### src/rtl/hamming_pkg.sv
// Shared constants for the Hamming(7,4) decoder: codeword bit positions,
// codeword/data/syndrome widths and the data-extraction helper.
package hamming_pkg;

    localparam int CODE_W = 7;
    localparam int DATA_W = 4;
    localparam int SYN_W  = 3;

    // Codeword bit positions; a parity bit sits at each power-of-two position
    // (1-based), so a nonzero syndrome is the 1-based index of the bad bit.
    localparam int P1 = 0;
    localparam int P2 = 1;
    localparam int D0 = 2;
    localparam int P4 = 3;
    localparam int D1 = 4;
    localparam int D2 = 5;
    localparam int D3 = 6;

    // Pull the data nibble {D3,D2,D1,D0} out of a codeword.
    function automatic logic [DATA_W-1:0] extract_data(input logic [CODE_W-1:0] code);
        return {code[D3], code[D2], code[D1], code[D0]};
    endfunction

endpackage

### src/rtl/hamming_decoder_syndrome.sv
// Purely combinational syndrome generator for a Hamming(7,4) codeword.
// Output is {S4,S2,S1}; zero means the codeword checks clean.
module hamming_syndrome
    import hamming_pkg::*;
(
    input  logic [CODE_W-1:0] code_i,
    output logic [SYN_W-1:0]  syndrome_o
);

    // Each check bit covers the positions whose 1-based index has that bit set.
    always_comb begin
        syndrome_o[0] = code_i[P1] ^ code_i[D0] ^ code_i[D1] ^ code_i[D3];
        syndrome_o[1] = code_i[P2] ^ code_i[D0] ^ code_i[D2] ^ code_i[D3];
        syndrome_o[2] = code_i[P4] ^ code_i[D1] ^ code_i[D2] ^ code_i[D3];
    end

endmodule

### src/rtl/hamming_decoder.sv
// Two-stage Hamming(7,4) single-error-correcting decoder with valid/ready
// handshakes on both sides. Stage 1 captures the codeword and its syndrome;
// stage 2 flips the indicated bit and registers the data nibble.
// Optional feature: define HAMMING_ERR_CNT_EN to build the saturating
// corrected-word counter; otherwise corr_cnt is tied to zero.
module hamming_decoder
    import hamming_pkg::*;
#(
    parameter int CNT_W = 16
) (
    input  logic                clk,
    input  logic                rst_n,
    input  logic                in_valid,
    output logic                in_ready,
    input  logic [CODE_W-1:0]   in_code,
    output logic                out_valid,
    input  logic                out_ready,
    output logic [DATA_W-1:0]   out_data,
    output logic [SYN_W-1:0]    out_syndrome,
    output logic                out_corrected,
    output logic [CNT_W-1:0]    corr_cnt
);

    logic                s1_valid_q, s1_valid_d;
    logic [CODE_W-1:0]   s1_code_q, s1_code_d;
    logic [SYN_W-1:0]    s1_syn_q, s1_syn_d;
    logic                out_valid_q, out_valid_d;
    logic [DATA_W-1:0]   out_data_q, out_data_d;
    logic [SYN_W-1:0]    out_syn_q, out_syn_d;
    logic                out_corr_q, out_corr_d;

    logic [SYN_W-1:0]    in_syn;
    logic [CODE_W-1:0]   flip_mask;
    logic [CODE_W-1:0]   fixed_code;
    logic                s2_load;
    logic                in_fire;

    hamming_syndrome u_syndrome (
        .code_i     (in_code),
        .syndrome_o (in_syn)
    );

    // Stage 2 takes the stage-1 word whenever the output slot is free or draining.
    assign s2_load  = s1_valid_q && (!out_valid_q || out_ready);
    // Ready looks through to the output so a full pipe keeps streaming.
    assign in_ready = !s1_valid_q || s2_load;
    assign in_fire  = in_valid && in_ready;

    // One-hot flip mask: bit gi is inverted when the syndrome names position gi+1.
    genvar gi;
    generate
        for (gi = 0; gi < CODE_W; gi++) begin : g_flip
            assign flip_mask[gi] = (s1_syn_q == SYN_W'(gi + 1));
        end
    endgenerate

    assign fixed_code = s1_code_q ^ flip_mask;

    // Next-state for both pipeline stages.
    always_comb begin
        s1_valid_d  = s1_valid_q;
        s1_code_d   = s1_code_q;
        s1_syn_d    = s1_syn_q;
        out_valid_d = out_valid_q;
        out_data_d  = out_data_q;
        out_syn_d   = out_syn_q;
        out_corr_d  = out_corr_q;

        if (in_fire) begin
            s1_valid_d = 1'b1;
            s1_code_d  = in_code;
            s1_syn_d   = in_syn;
        end else if (s2_load) begin
            s1_valid_d = 1'b0;
        end

        if (s2_load) begin
            out_valid_d = 1'b1;
            out_data_d  = extract_data(fixed_code);
            out_syn_d   = s1_syn_q;
            out_corr_d  = |s1_syn_q;
        end else if (out_ready) begin
            out_valid_d = 1'b0;
        end
    end

    // Pipeline registers; reset throws away anything in flight.
    always_ff @(posedge clk) begin
        if (!rst_n) begin
            s1_valid_q  <= 1'b0;
            s1_code_q   <= '0;
            s1_syn_q    <= '0;
            out_valid_q <= 1'b0;
            out_data_q  <= '0;
            out_syn_q   <= '0;
            out_corr_q  <= 1'b0;
        end else begin
            s1_valid_q  <= s1_valid_d;
            s1_code_q   <= s1_code_d;
            s1_syn_q    <= s1_syn_d;
            out_valid_q <= out_valid_d;
            out_data_q  <= out_data_d;
            out_syn_q   <= out_syn_d;
            out_corr_q  <= out_corr_d;
        end
    end

    assign out_valid     = out_valid_q;
    assign out_data      = out_data_q;
    assign out_syndrome  = out_syn_q;
    assign out_corrected = out_corr_q;

`ifdef HAMMING_ERR_CNT_EN
    logic [CNT_W-1:0] cnt_q, cnt_d;

    // Count each erroneous word once as it enters stage 2; stick at all-ones.
    always_comb begin
        cnt_d = cnt_q;
        if (s2_load && (|s1_syn_q) && !(&cnt_q)) begin
            cnt_d = cnt_q + {{(CNT_W-1){1'b0}}, 1'b1};
        end
    end

    // Counter register.
    always_ff @(posedge clk) begin
        if (!rst_n) begin
            cnt_q <= '0;
        end else begin
            cnt_q <= cnt_d;
        end
    end

    assign corr_cnt = cnt_q;
`else
    assign corr_cnt = '0;
`endif

endmodule

### config.mk
export PLATFORM = asap7
export DESIGN_NAME = hamming_decoder
export DESIGN_NICKNAME = d
export VERILOG_FILES = /design/src/rtl/hamming_pkg.sv /design/src/rtl/hamming_decoder_syndrome.sv /design/src/rtl/hamming_decoder.sv
export SDC_FILE = /design/constraint.sdc
export NUM_CORES = 1
export LEC_CHECK = 0
export CORE_ASPECT_RATIO = 1.5
export CORE_UTILIZATION = 30
export CORNER = TC
export CTS_CLUSTER_SIZE = 40
export DETAILED_ROUTE_END_ITERATION = 16
export DONT_BUFFER_PORTS = 1
export HOLD_SLACK_MARGIN = 5.0
export PLACE_DENSITY_LB_ADDON = 0.05
export SKIP_LAST_GASP = 1
export SYNTH_ARGS = -nofsm -noshare
export SYNTH_HDL_FRONTEND = slang
export SYNTH_HIERARCHICAL = 1
export SYNTH_MINIMUM_KEEP_SIZE = 0
export SYNTH_SLANG_ARGS = --single-unit
### constraint.sdc
# times in ps, capacitances in fF
create_clock -name clk -period 550 [get_ports clk]
set_clock_uncertainty 20 [all_clocks]
set_input_delay 110 -clock clk [delete_from_list [all_inputs] [get_ports clk]]
set_output_delay 110 -clock clk [all_outputs]
set_load 10 [all_outputs]
==> out/qor.yml, run 1 <==
run_status:
  status: "finished clean"
sta:
  max_freq_mhz: 2850
  setup_tns_ps: 0
  slew_headroom: 0.617
  worst_hold_slack_ps: 44.5
  period_minus_slack_ps: 351
  setup_viol: 0
  finalMaxSlewViolations: 0
  hold_viol: 0
  fin_crit_sh: 0.638
  rsz0062_at_grt: "no"
  worst-slew-pin-transition_ps: 123
critical_path:
  slowest_delay_ps: 90
  path_class: "reg2out"
  critical_path.endpoint_type: "primary output"
  worstPathRequired_ps: 420
  worst_setup_path_start_kind: "flop"
  worst_path_max_delay_cell: "DFFHQNx1"
  cp_cell_sequence: "OR3x1"
  cp_data_arrival_time_ps: 221
  path_delay_family: "flip-flops"
  critical_path_peak_fanout: 11
  cp-startpoint: "s1_valid_q$_SDFFE_PN0P_"
  r2r_start: "s1_valid_q$_SDFFE_PN0P_"
  path_buf_inv: 0
routing:
  via_count: 818
  wl_m4_microns: 19
  drt_iter0_drc: 7
  wl_m3_microns: 129
  wl_m2_microns: 81
  viasPerCell: 4.78
  drc: 0
  dr.pass1.iters: 2
  drt-total-wl_microns: 255
  wl_per_cell_microns: 1.49
  drtAntennaViolNets: 0
global_routing:
  grt_overflow: 0
  grt_pass1_wl_microns: 403
  track_usage: 0.0417
  grt_pass1_vias: 864
  grt_max_degree: 19
synth:
  synth-adder-area-share: 0
  ys_warn_count: 33
  async_flop_share: 0
  synth_ff_type: "DFFHQNx1"
  synth_compound_area_frac: 0.211
  synth.top_cell.area_share: 0.354
  ys_seq_area_frac: 0.354
  synth_common_cells: "BUFx2 (17), DFFHQNx1 (17), INVx1 (17), OA211x2 (12), OR2x2 (9)"
  synthTopCellsByArea: "DFFHQNx1 (35%), OA211x2 (10%), BUFx2 (8.8%)"
  synth_area_sq_um: 14.0
  yosys.area.top_type: "DFFHQNx1"
  postSynthCellCount: 112
  synth_comb_area_leader: "compound AO/OA/AOI/OAI gates"
  synth_xor_xnor_area_share: 0.0957
  synth-seq-cells: 17
  syn_avg_cell_area_sq_um: 0.125
  ys_types: 26
  synthSimpleGateAreaFrac: 0.163
clock_tree:
  cts_sinks: 17
  clk_latency_ps: 45
  cts_tree: "done"
  cts_hold_buf: 0
  root_buffer: "BUFx2"
  cts_setup_buffers: 0
  clk_path_buf_depth: 2
  cts.repair.resized: 0
  clkSlewWorstSetupHoldPaths_ps: 29
  cts_buffers: 3
  h-tree-depth: 1
finish:
  antenna_cells: 0
  nets: 123
  post_layout_nonfiller_instances: 171
  area_growth_pct: 7.70
  post-route-util: 0.338
  fillers: 230
  drive_above_1_share: 0.360
pwr:
  leakagePower_nw: 10.4
  power_density_nw_per_um2: 5670
  peakVddDrop_mv: 2.12
place:
  place_inst: 167
  finalWeightedCongestion: 0.512
  portBuffers: 0
  dpl.hpwl_microns: 209
min_path:
  hp-start: "rst_n"
  hold_path.class: "in2reg"
floorplanning:
  io_pins: 37
  die_h_microns: 10.4
  coreArea_sq_um: 44.6
  rows: 30
  die_area_sq_um: 78.6
  start_util: 0.314
  die_w_microns: 7.58
run:
  cap_viol_max_count: 0
## report_power, final
part	switching (mW)	total (mW)	internal, mW
Sequential	0.00261	0.0420	0.0394
Clock	0.0115	0.0190	0.00743
Combinational	0.0166	0.0245	0.00788
## registers in the layout (all words and copies together), names as in the netlist
name / count
out_data: 4
out_syndrome: 3
s1_syn_q: 3
out_valid: 1
s1_code_q: 4
out_corrected: 1
s1_valid_q: 1
## placed cells by master (no fill, tap or decap), types with 2 or more instances in the layout
cell	count
AO32x1	2
DFFHQNx1	17
XNOR2x1	3
AO33x2	2
INVx1	17
NOR2x1	3
OA21x2	4
AO21x1	2
BUFx2	4
OA211x2	12
OR3x1	5
XNOR2x2	3
OR4x1	3
TIELOx1	16
OR2x2	9
## through the flow
step	area, sq um	power, mW	setup slack [ps]
after global routing	15.1	0.0885	191
after CTS	15.1	0.0864	197
after detailed placement	14.8	0.0682	239
after global placement	14.8	0.0682	238
final	15.1	0.0855	199
after floorplan	14.7	0.0700	251
## path summary, 6_finish.rpt
| kind | end | slack (ps) | depth (start not counted) |
|---|---|---|---|
| max | in_ready | 199 | 1 |
| max reg2reg | s1_code_q[5]$_SDFFE_PN0P_ | 268 | 3 |
| min reg2reg | out_data[3]$_SDFFE_PN0P_ | 57 | 2 |
| min | s1_valid_q$_SDFFE_PN0P_ | 45 | 1 |
## cells by family (layout without fill, tap and decap cells)
group,count (synthesis),after routing
flip-flops,17,17
XOR/XNOR,8,8
AND/OR/NAND/NOR,24,24
other,1,16
buffers and inverters,38,22
AO/OA/AOI/OAI,24,24
## final cells by class
class | count | area, sq um | share of cell area
Inverter | 18 | 0.802 | 0.0531
Tap cell | 60 | 1.75 | 0.116
Clock buffer | 4 | 0.292 | 0.0193
Sequential cell | 17 | 4.96 | 0.329
Tie cell | 16 | 0.700 | 0.0464
Multi-Input combinational cell | 56 | 6.59 | 0.437
## metal layers
layer	global-route usage	up-vias	part of all wire
M7	0	-	0
M4	0.0141	26	0.075
M3	0.0875	50	0.51
M1	-	334	-
M2	0.0681	408	0.32
M6	0	0	0
M5	0.0340	0	0.094
## worst register-to-register path, stage delays in order (launching register included)
cell and delay (ps):
DFFHQNx1 90, OR3x1 85, NAND2x2 41, OA211x2 36
(Power assumes the default switching activity.)
==> run 2, diff against run 1 <==
==> constraint.sdc (replaced) <==
# times in ps, capacitances in fF
create_clock -name clk -period 281 [get_ports clk]
set_clock_uncertainty 20 [all_clocks]
set_input_delay 56.2 -clock clk [delete_from_list [all_inputs] [get_ports clk]]
set_output_delay 56.2 -clock clk [all_outputs]
set_load 10 [all_outputs]
==> out/qor.yml, run 2 (synthesis results as in run 1) <==
place:
  portBuffers: 0  # unchanged
  pre_cts_slack_ps: 54.9  # -184 ps
  finalWeightedCongestion: 0.509  # -0.51%
  dpl.hpwl_microns: 204  # -2.4%
sta:
  max_freq_mhz: 3890
  finalWorstSetupSlack_ps: 24.0  # -175 ps
  hold_viol: 0  # unchanged
  period_minus_slack_ps: 257
  slew_headroom: 0.678  # +0.0612
  setup_tns_ps: 0  # unchanged
  setup_viol: 0  # unchanged
  worst-slew-pin-transition_ps: 103  # -19.6 ps
  fin_crit_sh: 0.914
  finalMaxSlewViolations: 0  # unchanged
  rsz0062_at_grt: "no"
clock_tree:
  h-tree-depth: 1  # unchanged
  cts_sinks: 17  # unchanged
  clk_path_buf_depth: 2  # unchanged
  cts_buffers: 3  # unchanged
  cts_tree: "done"
  clkSlewWorstSetupHoldPaths_ps: 31  # about the same
  root_buffer: "BUFx2"
  clk_latency_ps: 45  # about the same
floorplanning:
  die_h_microns: 10.4  # unchanged
  coreArea_sq_um: 44.6  # unchanged
  start_util: 0.314  # unchanged
  io_pins: 37  # unchanged
  die_w_microns: 7.58  # unchanged
  die_area_sq_um: 78.6  # unchanged
  rows: 30  # unchanged
routing:
  drtAntennaViolNets: 0  # unchanged
  dr.pass1.iters: 2  # unchanged
  wl_per_cell_microns: 1.45  # -3.1%
  drc: 0  # unchanged
  viasPerCell: 4.67  # -2.3%
  via_count: 860  # +5.1%
  drt-total-wl_microns: 266  # +4.3%
  drt_iter0_drc: 5  # -2
critical_path:
  slowest_delay_ps: 59  # -31 ps
  worst_setup_path_start_kind: "flop"
  path_class: "reg2out"
  cp_cell_sequence: "OR3x1, BUFx3"
  worst_path_max_delay_cell: "DFFHQNx1"
  critical_path.endpoint_type: "primary output"
  worstPathRequired_ps: 205  # -215 ps
  path_buf_inv: 1  # +1
  cp_data_arrival_time_ps: 181  # -40 ps
  critical_path_peak_fanout: 2  # -9
  path_delay_family: "flip-flops"
finish:
  nets: 136  # +11%
  layout_common_cells: "INVx1 (17), DFFHQNx1 (17), TIELOx1 (16), OA211x2 (12), BUFx2 (11)"
  drive_above_1_share: 0.427  # +0.0671
  fillers: 262  # +14%
  seq_area_sq_um: 4.96  # unchanged
  multi_input_area_sq_um: 6.59  # unchanged
  antenna_cells: 0  # unchanged
  area_growth_pct: 15.1
global_routing:
  grt_max_degree: 14  # -5
  track_usage: 0.0416  # -0.000120
  grt_pass1_wl_microns: 410  # +1.7%
  grt_overflow: 0  # unchanged
  grt_pass1_vias: 861  # -0.35%
pwr:
  power_density_nw_per_um2: 10600  # +88%
  leakagePower_nw: 11.9  # +14%
  finalPower_mw: 0.171  # +100%
  peakVddDrop_mv: 2.99  # +41%
min_path:
  hold_path.class: "in2reg"
run:
  cap_viol_max_count: 0  # unchanged
run_status:
  status: "finished clean"
## run 2: cell types whose count changed in the layout (fill, tap and decap cells not counted), sizes merged
cell	delta
BUF	+13
## run 2: worst paths after layout
check,from,endpoint,slack [ps],cells after the start
hold / removal,rst_n,s1_code_q[2]$_SDFFE_PN0P_,7,1
setup reg to reg,out_valid$_SDFFE_PN0P_,out_corrected$_SDFFE_PN0P_,53,5
hold reg to reg,s1_code_q[6]$_SDFFE_PN0P_,out_data[3]$_SDFFE_PN0P_,55,2
setup / recovery,out_valid$_SDFFE_PN0P_,in_ready,24,2
## run 2: routing by layer
| layer | routed length (microns) | track usage | up-vias |
|---|---|---|---|
| M1 | - | - | 360 |
| M2 | 90 | 0.0735 | 427 |
| M5 | 23 | 0.0319 | 0 |
| M7 | 0 | 0 | - |
| M3 | 133 | 0.0832 | 48 |
| M4 | 19 | 0.0152 | 25 |
| M6 | 0 | 0 | 0 |
## run 2: area by class of cell
type	instances	area share
sequential	17	0.307
tie	16	0.0434
clock buffer	4	0.0181
tap	60	0.108
inverter	18	0.0497
timing repair buffer	13	0.0642
multi-input combinational	56	0.409
## run 2: timing repair
item	CTS	global route
resized for setup	0	0
hold buffers	6	1
endpoints found under the setup margin	1	0
setup buffers	2	0
hold endpoints to repair	10	4
## run 2: per-stage QoR
step | hold slack (ps) | area, sq um | std cells | util
after floorplan | 43.2 | 14.7 | 127 | -
after global placement | 41.6 | 15.1 | 171 | 0.340
after detailed placement | 41.9 | 15.1 | 171 | 0.340
after CTS | 5.95 | 16.1 | 183 | 0.360
after global routing | 5.00 | 16.1 | 184 | 0.361
final | 7.18 | 16.1 | 184 | 0.361
## run 2: report_power, final
| group | internal [mW] | switching, mW | leakage [nW] |
|---|---|---|---|
| sequential | 0.0772 | 0.00400 | 3.83 |
| combinational | 0.0180 | 0.0348 | 7.81 |
| clock | 0.0145 | 0.0229 | 0.273 |
| total | 0.110 | 0.0617 | 11.9 |
==> run 3, diff against run 2 <==
--- a/config.mk
+++ b/config.mk
@@ -5,7 +5,7 @@
 export SDC_FILE = /design/constraint.sdc
 export NUM_CORES = 1
 export LEC_CHECK = 0
-export CORE_ASPECT_RATIO = 1.5
+export CORE_ASPECT_RATIO = 1.2
 export CORE_UTILIZATION = 30
 export CORNER = TC
 export CTS_CLUSTER_SIZE = 40
==> constraint.sdc (replaced) <==
# times in ps, capacitances in fF
create_clock -name clk -period 281 [get_ports clk]
set_clock_uncertainty 20 [all_clocks]
set_input_delay 42.15 -clock clk [delete_from_list [all_inputs] [get_ports clk]]
set_output_delay 42.15 -clock clk [all_outputs]
set_load 10 [all_outputs]
==> out/qor.yml, run 3 (synthesis results as in run 1) <==
floorplanning:
  die_w_microns: 8.24  # +8.7%
  rows: 27  # -10%
  die_area_sq_um: 78.1  # -0.58%
  start_util: 0.309  # -0.00455
  io_pins: 37  # unchanged
  die_h_microns: 9.49  # -8.5%
  coreArea_sq_um: 45.3  # +1.5%
routing:
  dr.pass1.iters: 2  # unchanged
  drt-total-wl_microns: 252  # -5.3%
  drt_iter0_drc: 10  # +5
  wl_per_cell_microns: 1.36  # -5.8%
  drc: 0  # unchanged
  drtAntennaViolNets: 0  # unchanged
  via_count: 884  # +2.8%
  viasPerCell: 4.78  # +2.2%
clock_tree:
  clkSlewWorstSetupHoldPaths_ps: 30  # about the same
  root_buffer: "BUFx2"
  cts_buffers: 3  # unchanged
  cts_setup_buffers: 0  # -2
  clk_latency_ps: 44  # about the same
  cts_sinks: 17  # unchanged
  clk_path_buf_depth: 2  # unchanged
  cts_tree: "done"
  h-tree-depth: 1  # unchanged
place:
  dpl.hpwl_microns: 201  # -1.4%
  pre_cts_slack_ps: 58.9  # +4.05 ps
  portBuffers: 0  # unchanged
  finalWeightedCongestion: 0.486  # -4.7%
finish:
  layout_common_cells: "INVx1 (17), DFFHQNx1 (17), TIELOx1 (16), BUFx2 (16), OA211x2 (12)"
  multi_input_area_sq_um: 6.59  # unchanged
  fillers: 252  # -3.8%
  drive_above_1_share: 0.458  # +0.0306
  seq_area_sq_um: 4.96  # unchanged
  antenna_cells: 0  # unchanged
  nets: 143  # +5.1%
  area_growth_pct: 17.7
  post-route-util: 0.364  # +0.00281
critical_path:
  r2r_slack_ps: 43  # -10 ps
  cp_cell_sequence: "OR3x1, BUFx3"
  r2r_start: "out_valid$_SDFFE_PN0P_"
  reg2reg_to: "s1_valid_q$_SDFFE_PN0P_"
  r2r_cells: 5  # unchanged
  crit_cells: 2  # unchanged
  critical_path.endpoint_type: "primary output"
  path_delay_family: "flip-flops"
  critical_path_peak_fanout: 5  # +3
  path_class: "reg2out"
  worst_path_max_delay_cell: "DFFHQNx1"
  cp_data_arrival_time_ps: 203  # +22 ps
  crit_end: "in_ready"
  path_buf_inv: 1  # unchanged
  worstPathRequired_ps: 219  # +14 ps
  slowest_delay_ps: 75  # +16 ps
  cp-startpoint: "out_valid$_SDFFE_PN0P_"
  worst_setup_path_start_kind: "flop"
global_routing:
  grt_max_degree: 18  # +4
  grt_pass1_vias: 961  # +12%
  track_usage: 0.0430  # +0.00142
  grt_overflow: 0  # unchanged
  grt_pass1_wl_microns: 417  # +1.7%
sta:
  slew_headroom: 0.679  # +0.00161
  worst-slew-pin-transition_ps: 103  # -0.513 ps
  setup_viol: 0  # unchanged
  max_freq_mhz: 3770  # -3.2%
  hold_viol: 0  # unchanged
  setup_tns_ps: 0  # unchanged
  finalMaxSlewViolations: 0  # unchanged
  finalWorstSetupSlack_ps: 15.6  # -8.44 ps
  fin_crit_sh: 0.944  # +0.0300
  rsz0062_at_grt: "no"
  worst_hold_slack_ps: 13.5  # +6.30 ps
  period_minus_slack_ps: 265  # +8.44 ps
run_status:
  status: "finished clean"
pwr:
  finalPower_mw: 0.174  # +1.2%
  leakagePower_nw: 12.7  # +6.5%
  peakVddDrop_mv: 1.67  # -44%
  power_density_nw_per_um2: 10500  # -1.0%
min_path:
  hold_path.class: "in2reg"
  hold_depth: 2  # +1
run:
  cap_viol_max_count: 0  # unchanged
## run 3: power by group
group          switching, mW  internal, mW
Sequential           0.00434        0.0772
Combinational         0.0355        0.0197
Clock                 0.0222        0.0145
Total                 0.0621         0.111
## run 3: final cells by class
class	count	area share
tie cells	16	0.0424
inverters	18	0.0486
well taps	54	0.0955
flip-flops and latches	17	0.301
clock buffers	4	0.0177
repair buffers	20	0.0955
multi-input cells	56	0.400
## run 3: worst min path at each step
stage	from	to	slack (ps)
6_report	rst_n	out_valid$_SDFFE_PN0P_	13
5_1_grt	rst_n	out_valid$_SDFFE_PN0P_	12
4_1_cts	rst_n	out_valid$_SDFFE_PN0P_	12
3_5_place_dp	rst_n	s1_valid_q$_SDFFE_PN0P_	28
3_3_place_gp	rst_n	s1_valid_q$_SDFFE_PN0P_	28
2_1_floorplan	rst_n	out_data[2]$_SDFFE_PN0P_	29
## run 3: through the flow
stage	cell area [sq um]	std cells
CTS	16.5	185
detailed placement	15.3	169
finish	16.5	185
floorplan	14.7	127
global placement	15.3	169
global route	16.5	185
## run 3: per-layer routing
| layer | global-route usage | vias up | wire length (microns) |
|---|---|---|---|
| M3 | 0.0885 | 48 | 122 |
| M2 | 0.0742 | 437 | 89 |
| M6 | 0 | 0 | 0 |
| M7 | 0 | - | 0 |
| M4 | 0.0181 | 23 | 21 |
| M1 | - | 376 | - |
| M5 | 0.0303 | 0 | 19 |
## run 3: worst reg2reg max path, stage delays in order, from the launching register on
cell and delay [ps]:
DFFHQNx1 75, OR3x1 47, BUFx3 36, INVx1 14, OA21x2 21, BUFx2 17
## run 3: what timing repair did
| item | in CTS | in global routing |
|---|---|---|
| gates resized for setup | 0 | 0 |
| hold endpoints to repair | 17 | 0 |
| hold buffers | 12 | 0 |
